$ cat src/rtl/sa_cache_ctrl_if.sv
// CPU load port, memory fill port, flush and statistics for sa_cache_ctrl.
// The cache connects through the slave modport; the CPU/memory side uses master.
interface sa_cache_ctrl_if #(
    parameter int ADDR_W = 32,
    parameter int WORD_W = 32,
    parameter int OFF_W  = 2,
    parameter int CNT_W  = 16
) ();
    localparam int LINE_W = WORD_W << OFF_W;

    logic              cpu_req_valid;
    logic              cpu_req_ready;
    logic [ADDR_W-1:0] cpu_addr;
    logic              cpu_rsp_valid;
    logic [WORD_W-1:0] cpu_rsp_data;
    logic              mem_req_valid;
    logic              mem_req_ready;
    logic [ADDR_W-1:0] mem_addr;
    logic              mem_rsp_valid;
    logic [LINE_W-1:0] mem_rsp_data;
    logic              flush;
    logic [CNT_W-1:0]  hit_cnt;
    logic [CNT_W-1:0]  miss_cnt;

    modport slave (
        input  cpu_req_valid, cpu_addr, mem_req_ready, mem_rsp_valid, mem_rsp_data, flush,
        output cpu_req_ready, cpu_rsp_valid, cpu_rsp_data, mem_req_valid, mem_addr,
               hit_cnt, miss_cnt
    );

    modport master (
        output cpu_req_valid, cpu_addr, mem_req_ready, mem_rsp_valid, mem_rsp_data, flush,
        input  cpu_req_ready, cpu_rsp_valid, cpu_rsp_data, mem_req_valid, mem_addr,
               hit_cnt, miss_cnt
    );
endinterface

$ cat src/rtl/sa_cache_ctrl.sv
// Read-only 2-way set-associative cache with LRU replacement, single-beat line
// refill, whole-cache flush and saturating hit/miss counters.
module sa_cache_ctrl #(
    parameter int ADDR_W = 32,
    parameter int WORD_W = 32,
    parameter int OFF_W  = 2,
    parameter int IDX_W  = 2,
    parameter int CNT_W  = 16
) (
    input logic              clk,
    input logic              rst,
    sa_cache_ctrl_if.slave   bus
);
    localparam int SETS  = 1 << IDX_W;
    localparam int WORDS = 1 << OFF_W;
    localparam int TAG_W = ADDR_W - IDX_W - OFF_W;

    typedef logic [WORDS-1:0][WORD_W-1:0] line_t;
    typedef enum logic [2:0] {IDLE, LOOKUP, MEM_REQ, MEM_WAIT, RESPOND} state_t;

    state_t                  state_q, state_d;
    logic [ADDR_W-1:0]       addr_q;
    logic [SETS-1:0][1:0]    valid_q;
    logic [SETS-1:0]         lru_q;
    logic [WORD_W-1:0]       rsp_data_q;
    logic [ADDR_W-1:0]       mem_addr_q;
    logic [CNT_W-1:0]        hit_cnt_q, miss_cnt_q;

    logic [TAG_W-1:0]        tag_mem  [2][SETS];
    line_t                   data_mem [2][SETS];

    logic [TAG_W-1:0]        tag;
    logic [IDX_W-1:0]        idx;
    logic [OFF_W-1:0]        off;
    logic                    hit0, hit1, hit, hit_way, victim, fill;
    line_t                   fill_line;

    assign tag       = addr_q[ADDR_W-1 -: TAG_W];
    assign idx       = addr_q[OFF_W +: IDX_W];
    assign off       = addr_q[OFF_W-1:0];
    assign fill_line = bus.mem_rsp_data;

    assign hit0    = valid_q[idx][0] && (tag_mem[0][idx] == tag);
    assign hit1    = valid_q[idx][1] && (tag_mem[1][idx] == tag);
    assign hit     = hit0 || hit1;
    assign hit_way = !hit0;
    assign victim  = !valid_q[idx][0] ? 1'b0 : (!valid_q[idx][1] ? 1'b1 : lru_q[idx]);
    assign fill    = (state_q == MEM_WAIT) && bus.mem_rsp_valid;

    always_comb begin
        // NOTE: every output of this block is defaulted first so no path leaves it unassigned (no latches).
        state_d           = state_q;
        bus.cpu_req_ready = 1'b0;
        bus.cpu_rsp_valid = 1'b0;
        bus.mem_req_valid = 1'b0;
        case (state_q)
            IDLE: begin
                bus.cpu_req_ready = 1'b1;
                if (!bus.flush && bus.cpu_req_valid) state_d = LOOKUP;
            end
            LOOKUP:   state_d = hit ? RESPOND : MEM_REQ;
            MEM_REQ: begin
                bus.mem_req_valid = 1'b1;
                if (bus.mem_req_ready) state_d = MEM_WAIT;
            end
            MEM_WAIT: if (bus.mem_rsp_valid) state_d = RESPOND;
            RESPOND: begin
                bus.cpu_rsp_valid = 1'b1;
                state_d           = IDLE;
            end
            default:  state_d = IDLE;
        endcase
    end

    // NOTE: sequential state uses non-blocking assignments so every register samples pre-edge values.
    always_ff @(posedge clk or posedge rst) begin
        if (rst) begin
            state_q    <= IDLE;
            addr_q     <= '0;
            valid_q    <= '0;
            lru_q      <= '0;
            rsp_data_q <= '0;
            mem_addr_q <= '0;
            hit_cnt_q  <= '0;
            miss_cnt_q <= '0;
        end else begin
            state_q <= state_d;
            case (state_q)
                IDLE: begin
                    if (bus.flush) valid_q <= '0;
                    else if (bus.cpu_req_valid) addr_q <= bus.cpu_addr;
                end
                LOOKUP: begin
                    if (hit) begin
                        lru_q[idx] <= ~hit_way;
                        rsp_data_q <= data_mem[hit_way][idx][off];
                        if (hit_cnt_q != '1) hit_cnt_q <= hit_cnt_q + 1'b1;
                    end else begin
                        mem_addr_q <= {addr_q[ADDR_W-1:OFF_W], {OFF_W{1'b0}}};
                        if (miss_cnt_q != '1) miss_cnt_q <= miss_cnt_q + 1'b1;
                    end
                end
                MEM_WAIT: begin
                    if (bus.mem_rsp_valid) begin
                        valid_q[idx][victim] <= 1'b1;
                        lru_q[idx]           <= ~victim;
                        rsp_data_q           <= fill_line[off];
                    end
                end
                default: ;
            endcase
        end
    end

    // NOTE: tag/data arrays are deliberately not reset; the valid bits gate every use of them.
    always_ff @(posedge clk) begin
        if (fill) begin
            tag_mem[victim][idx]  <= tag;
            data_mem[victim][idx] <= fill_line;
        end
    end

    assign bus.cpu_rsp_data = rsp_data_q;
    assign bus.mem_addr     = mem_addr_q;
    assign bus.hit_cnt      = hit_cnt_q;
    assign bus.miss_cnt     = miss_cnt_q;
endmodule

$ cat src/flat_wrapper.sv
// flat-port wrapper written by rule: the top's interface ports become plain ports
module sa_cache_ctrl_flat 
#(
    parameter int ADDR_W = 32,
    parameter int WORD_W = 32,
    parameter int OFF_W  = 2,
    parameter int IDX_W  = 2,
    parameter int CNT_W  = 16
)
  (clk, rst, bus_cpu_req_valid, bus_cpu_addr, bus_mem_req_ready, bus_mem_rsp_valid, bus_mem_rsp_data, bus_flush, bus_cpu_req_ready, bus_cpu_rsp_valid, bus_cpu_rsp_data, bus_mem_req_valid, bus_mem_addr, bus_hit_cnt, bus_miss_cnt);
  sa_cache_ctrl_if #(.ADDR_W(ADDR_W), .WORD_W(WORD_W), .OFF_W(OFF_W), .CNT_W(CNT_W)) bus_i ();
  input logic clk;
  input logic rst;
  input wire logic [$bits(bus_i.cpu_req_valid)-1:0] bus_cpu_req_valid;
  input wire logic [$bits(bus_i.cpu_addr)-1:0] bus_cpu_addr;
  input wire logic [$bits(bus_i.mem_req_ready)-1:0] bus_mem_req_ready;
  input wire logic [$bits(bus_i.mem_rsp_valid)-1:0] bus_mem_rsp_valid;
  input wire logic [$bits(bus_i.mem_rsp_data)-1:0] bus_mem_rsp_data;
  input wire logic [$bits(bus_i.flush)-1:0] bus_flush;
  output wire logic [$bits(bus_i.cpu_req_ready)-1:0] bus_cpu_req_ready;
  output wire logic [$bits(bus_i.cpu_rsp_valid)-1:0] bus_cpu_rsp_valid;
  output wire logic [$bits(bus_i.cpu_rsp_data)-1:0] bus_cpu_rsp_data;
  output wire logic [$bits(bus_i.mem_req_valid)-1:0] bus_mem_req_valid;
  output wire logic [$bits(bus_i.mem_addr)-1:0] bus_mem_addr;
  output wire logic [$bits(bus_i.hit_cnt)-1:0] bus_hit_cnt;
  output wire logic [$bits(bus_i.miss_cnt)-1:0] bus_miss_cnt;
  assign bus_i.cpu_req_valid = bus_cpu_req_valid;
  assign bus_i.cpu_addr = bus_cpu_addr;
  assign bus_i.mem_req_ready = bus_mem_req_ready;
  assign bus_i.mem_rsp_valid = bus_mem_rsp_valid;
  assign bus_i.mem_rsp_data = bus_mem_rsp_data;
  assign bus_i.flush = bus_flush;
  assign bus_cpu_req_ready = bus_i.cpu_req_ready;
  assign bus_cpu_rsp_valid = bus_i.cpu_rsp_valid;
  assign bus_cpu_rsp_data = bus_i.cpu_rsp_data;
  assign bus_mem_req_valid = bus_i.mem_req_valid;
  assign bus_mem_addr = bus_i.mem_addr;
  assign bus_hit_cnt = bus_i.hit_cnt;
  assign bus_miss_cnt = bus_i.miss_cnt;
  sa_cache_ctrl #(.ADDR_W(ADDR_W), .WORD_W(WORD_W), .OFF_W(OFF_W), .IDX_W(IDX_W), .CNT_W(CNT_W)) u_core (.clk(clk), .rst(rst), .bus(bus_i));
endmodule
$ cat config.mk
export PLATFORM = asap7
export DESIGN_NAME = sa_cache_ctrl_flat
export DESIGN_NICKNAME = d
export VERILOG_FILES = /design/src/rtl/sa_cache_ctrl_if.sv /design/src/rtl/sa_cache_ctrl.sv /design/src/flat_wrapper.sv
export SDC_FILE = /design/constraint.sdc
export NUM_CORES = 2
export LEC_CHECK = 0
export BUFFER_PORTS_ARGS = -buffer_cell BUFx2_ASAP7_75t_R
export CAP_MARGIN = 0
export CORE_MARGIN = 1
export CORE_UTILIZATION = 45
export CORNER = TC
export CTS_CLUSTER_DIAMETER = 5
export DETAILED_ROUTE_END_ITERATION = 16
export PLACE_DENSITY = 0.71
export SETUP_SLACK_MARGIN = 40.0
export SYNTH_ARGS = -nofsm -noshare
export SYNTH_HDL_FRONTEND = slang
export SYNTH_SLANG_ARGS = --single-unit
$ cat constraint.sdc
# times in ps, capacitances in fF
create_clock -name clk -period 730 [get_ports clk]
set_input_delay 146 -clock clk [delete_from_list [all_inputs] [get_ports clk]]
set_output_delay 146 -clock clk [all_outputs]
set_load 2 [all_outputs]
==> metrics <==
WL M4=3.95 mm; drt total wl=26.5 mm; htree depth=4; I/O Buffers=262; Crit. End Element=flip-flop; I/O pin count=265; Synthesis Warnings=1; XOR/XNOR Fraction of Synth Area=0.00899; All-Layer GR Usage=0.129; Pleak=just under 1000 nW; crit start category=flip-flop; core box area=2170 um2; Worst-Skew Late Latency=127 ps; crit-path max FO=between 70 and 80; Avg WL per Cell=3.15 um; RSZ-0062 raised after global routing=false; simple-gate share of the synthesized area=0.213; critical-path cell list=BUFx6f -> BUFx3 -> BUFx10 -> BUFx24 -> BUFx12f -> OA211x2 -> AO21x1 -> OR4x1 -> AO33x2 -> AO221x1 -> OA211x2; Die Area=2370 um2; WL M2=8.99 mm; CP required=830 ps; max_slew headroom=-0.0777; CTS tree=done; Worst path top cell family by delay=buffers and inverters; post-layout min period=701 ps; uppermost layer routed=M7; Non-Filler Instances=8415; Mapped Area=981 um2; CP Data Arrival Time=around 800 ps; sequential share of the synthesized area=0.426; Adder-Cell Fraction of Synth Area=0; Bufs and invs on worst path=5; HPWL Detailed=17.3 mm; pwr dens=13500 nW/um2; TritonRoute pass-1 iters=5; Tightest Hold Check Type=in2async; R2R cell count=11; status=finished with violations; Worst VDD drop=~0.0053 V; Ant. Diodes=0; first-pass GRT wire length=37.8 mm; Slew @ Worst Pin=roughly 340 ps; dpl ws=97.2 ps; Placed Instances=8067; final hold vios=0; synthesis-to-layout area growth=11.8%; Area after DPL=979 um2; Synth top cells by count=AO21x1, DFFHQNx1, INVx1, NAND2x1, BUFx2; clk sinks=1389; Vias=70100; M3 WL=12.3 mm; Chip Width=48.7 um; DRC=0; Slowest-stage cell, CP=BUFx24; Period Utilization, post-route=0.961; placer congestion estimate=0.627; fin nets=7994; synthesized area per cell=0.125 um2; combinational family with the most area after synthesis=compound AO/OA/AOI/OAI gates; Initial Utilization=0.453; Synth top area share=0.371; leading post-synthesis cells by cell area=DFFHQNx1, AO21x1, NAND2x1; Worst R2R Start=u_core.addr_q[3]; top-count cell post-synth=AO21x1; Die Height=48.7 um; via/cell ratio=8.32; Fillers=10000; Max Cap Violations=0; footprint of the multi-input gates=477 um2; most frequent CP cell=OA211x2; Post-DRT Antenna Nets=0; CP max stage delay=67 ps; Setup TNS=0 ps; Critical Path Sink=u_core.bus.cpu_rsp_data[9]; async set-or-reset flop fraction in the synthesized netlist=0.102; Layout Skew=between 20 and 25 ps; Final WS setup=28.5 ps; max-slew violations=64; clock root buffer=BUFx16f; post-synthesis cell type count=37; Max Buffers Root-to-Sink=3; # hold bufs at CTS=0; max frequency=~1.4 GHz; final instance area=between 1000 and 1500 um2; vias in the first global route=between 60000 and 70000; CP startpoint=u_core.addr_q[3]; crit path kind=reg2reg; cell taking the most area after synthesis=DFFHQNx1; Crit path depth=11; FF+latch area=417 um2; pin count of the biggest net entering global routing=163; Synth Flop Type=DFFHQNx1; Mapped Cells=roughly 7900; R2R setup slack=29 ps; #FFs+latches synth=1389; CTS Buf Count=183; std cell rows=172; Worst-path clk slew=about 13 ps; fraction of layout cells with a size suffix above 1=0.296; GR Overflow Total=0; failing checks=max-slew violations; reg-to-reg endpoint=u_core.bus.cpu_rsp_data[9]; Final setup viols=0; Compound-Gate Fraction of Synth Area=0.265; drt first-iter violations=2058
[final cells by class]
type                            count  area share
Inverter                          729      0.0293
Timing Repair Buffer              386      0.0325
Sequential cell                  1389       0.381
Clock inverter                    103      0.0198
Clock buffer                      238      0.0854
Multi-Input combinational cell   4996       0.435
Tap cell                          431      0.0115
Tie cell                          143     0.00570
[stage by stage]
step	hold slack [ps]	util	power, mW
after floorplan	55.9	-	9.58
after global placement	58.5	0.452	10.4
after detailed placement	59.1	0.452	10.4
after CTS	19.9	0.505	14.7
after global routing	30.2	0.506	15.1
final	41.2	0.506	14.8
[report_power, final]
group          leakage [nW]  switching (mW)  total [mW]  internal, mW
sequential              304           0.639        4.76          4.12
clock                   169            1.28        4.28          3.00
combinational           521            2.83        5.76          2.92
[worst min-delay path by stage]
stage,startpoint,endpoint,slack [ps],depth (start not counted)
2_1_floorplan,u_core.valid_q[5],u_core.valid_q[5],56,1
3_3_place_gp,u_core.bus.hit_cnt[15],u_core.bus.hit_cnt[15],59,1
3_5_place_dp,u_core.valid_q[6],u_core.valid_q[6],59,1
4_1_cts,bus_cpu_addr[26],u_core.addr_q[26],20,2
5_1_grt,bus_cpu_addr[26],u_core.addr_q[26],30,2
6_report,rst,u_core.bus.hit_cnt[5],41,2
[what timing repair did]
action | in CTS | in global routing
setup endpoints to repair | 0 | 10
setup buffers | 0 | 3
gates resized for setup | 0 | 4
[flip-flops by register name, summed over array words and instances (netlist names)]
name / flops
u_core.data_mem: 1024
u_core.tag_mem: 224
u_core.addr_q: 32
u_core.bus.cpu_rsp_data: 32
u_core.bus.mem_addr: 30
u_core.bus.hit_cnt: 16
u_core.bus.miss_cnt: 16
u_core.valid_q: 8
u_core.lru_q: 4
u_core.state_q: 3
[cell usage in the layout (no fill, tap or decap), types with 206 or more instances in the layout]
master,synthesis,layout
AND2x2,596,596
AO21x1,1510,1510
BUFx2,719,273
BUFx24,0,206
DFFHQNx1,1248,1248
INVx1,728,726
NAND2x1,722,722
NOR2x1,703,703
OA211x2,462,462
OA21x2,412,412
[metal layers]
layer	vias up	track usage
M5	25	0.0374
M1	25800	-
M3	5025	0.253
M2	38500	0.285
M4	700	0.0602
M7	-	0.000464
M6	4	0.00132
[cells by family after synthesis]
family | after synthesis
simple gates | 2342
compound gates | 2599
flops | 1389
buf+inv | 1466
other cells | 2
xor+xnor | 55
No activity file was read; power rests on OpenSTA's default activity.
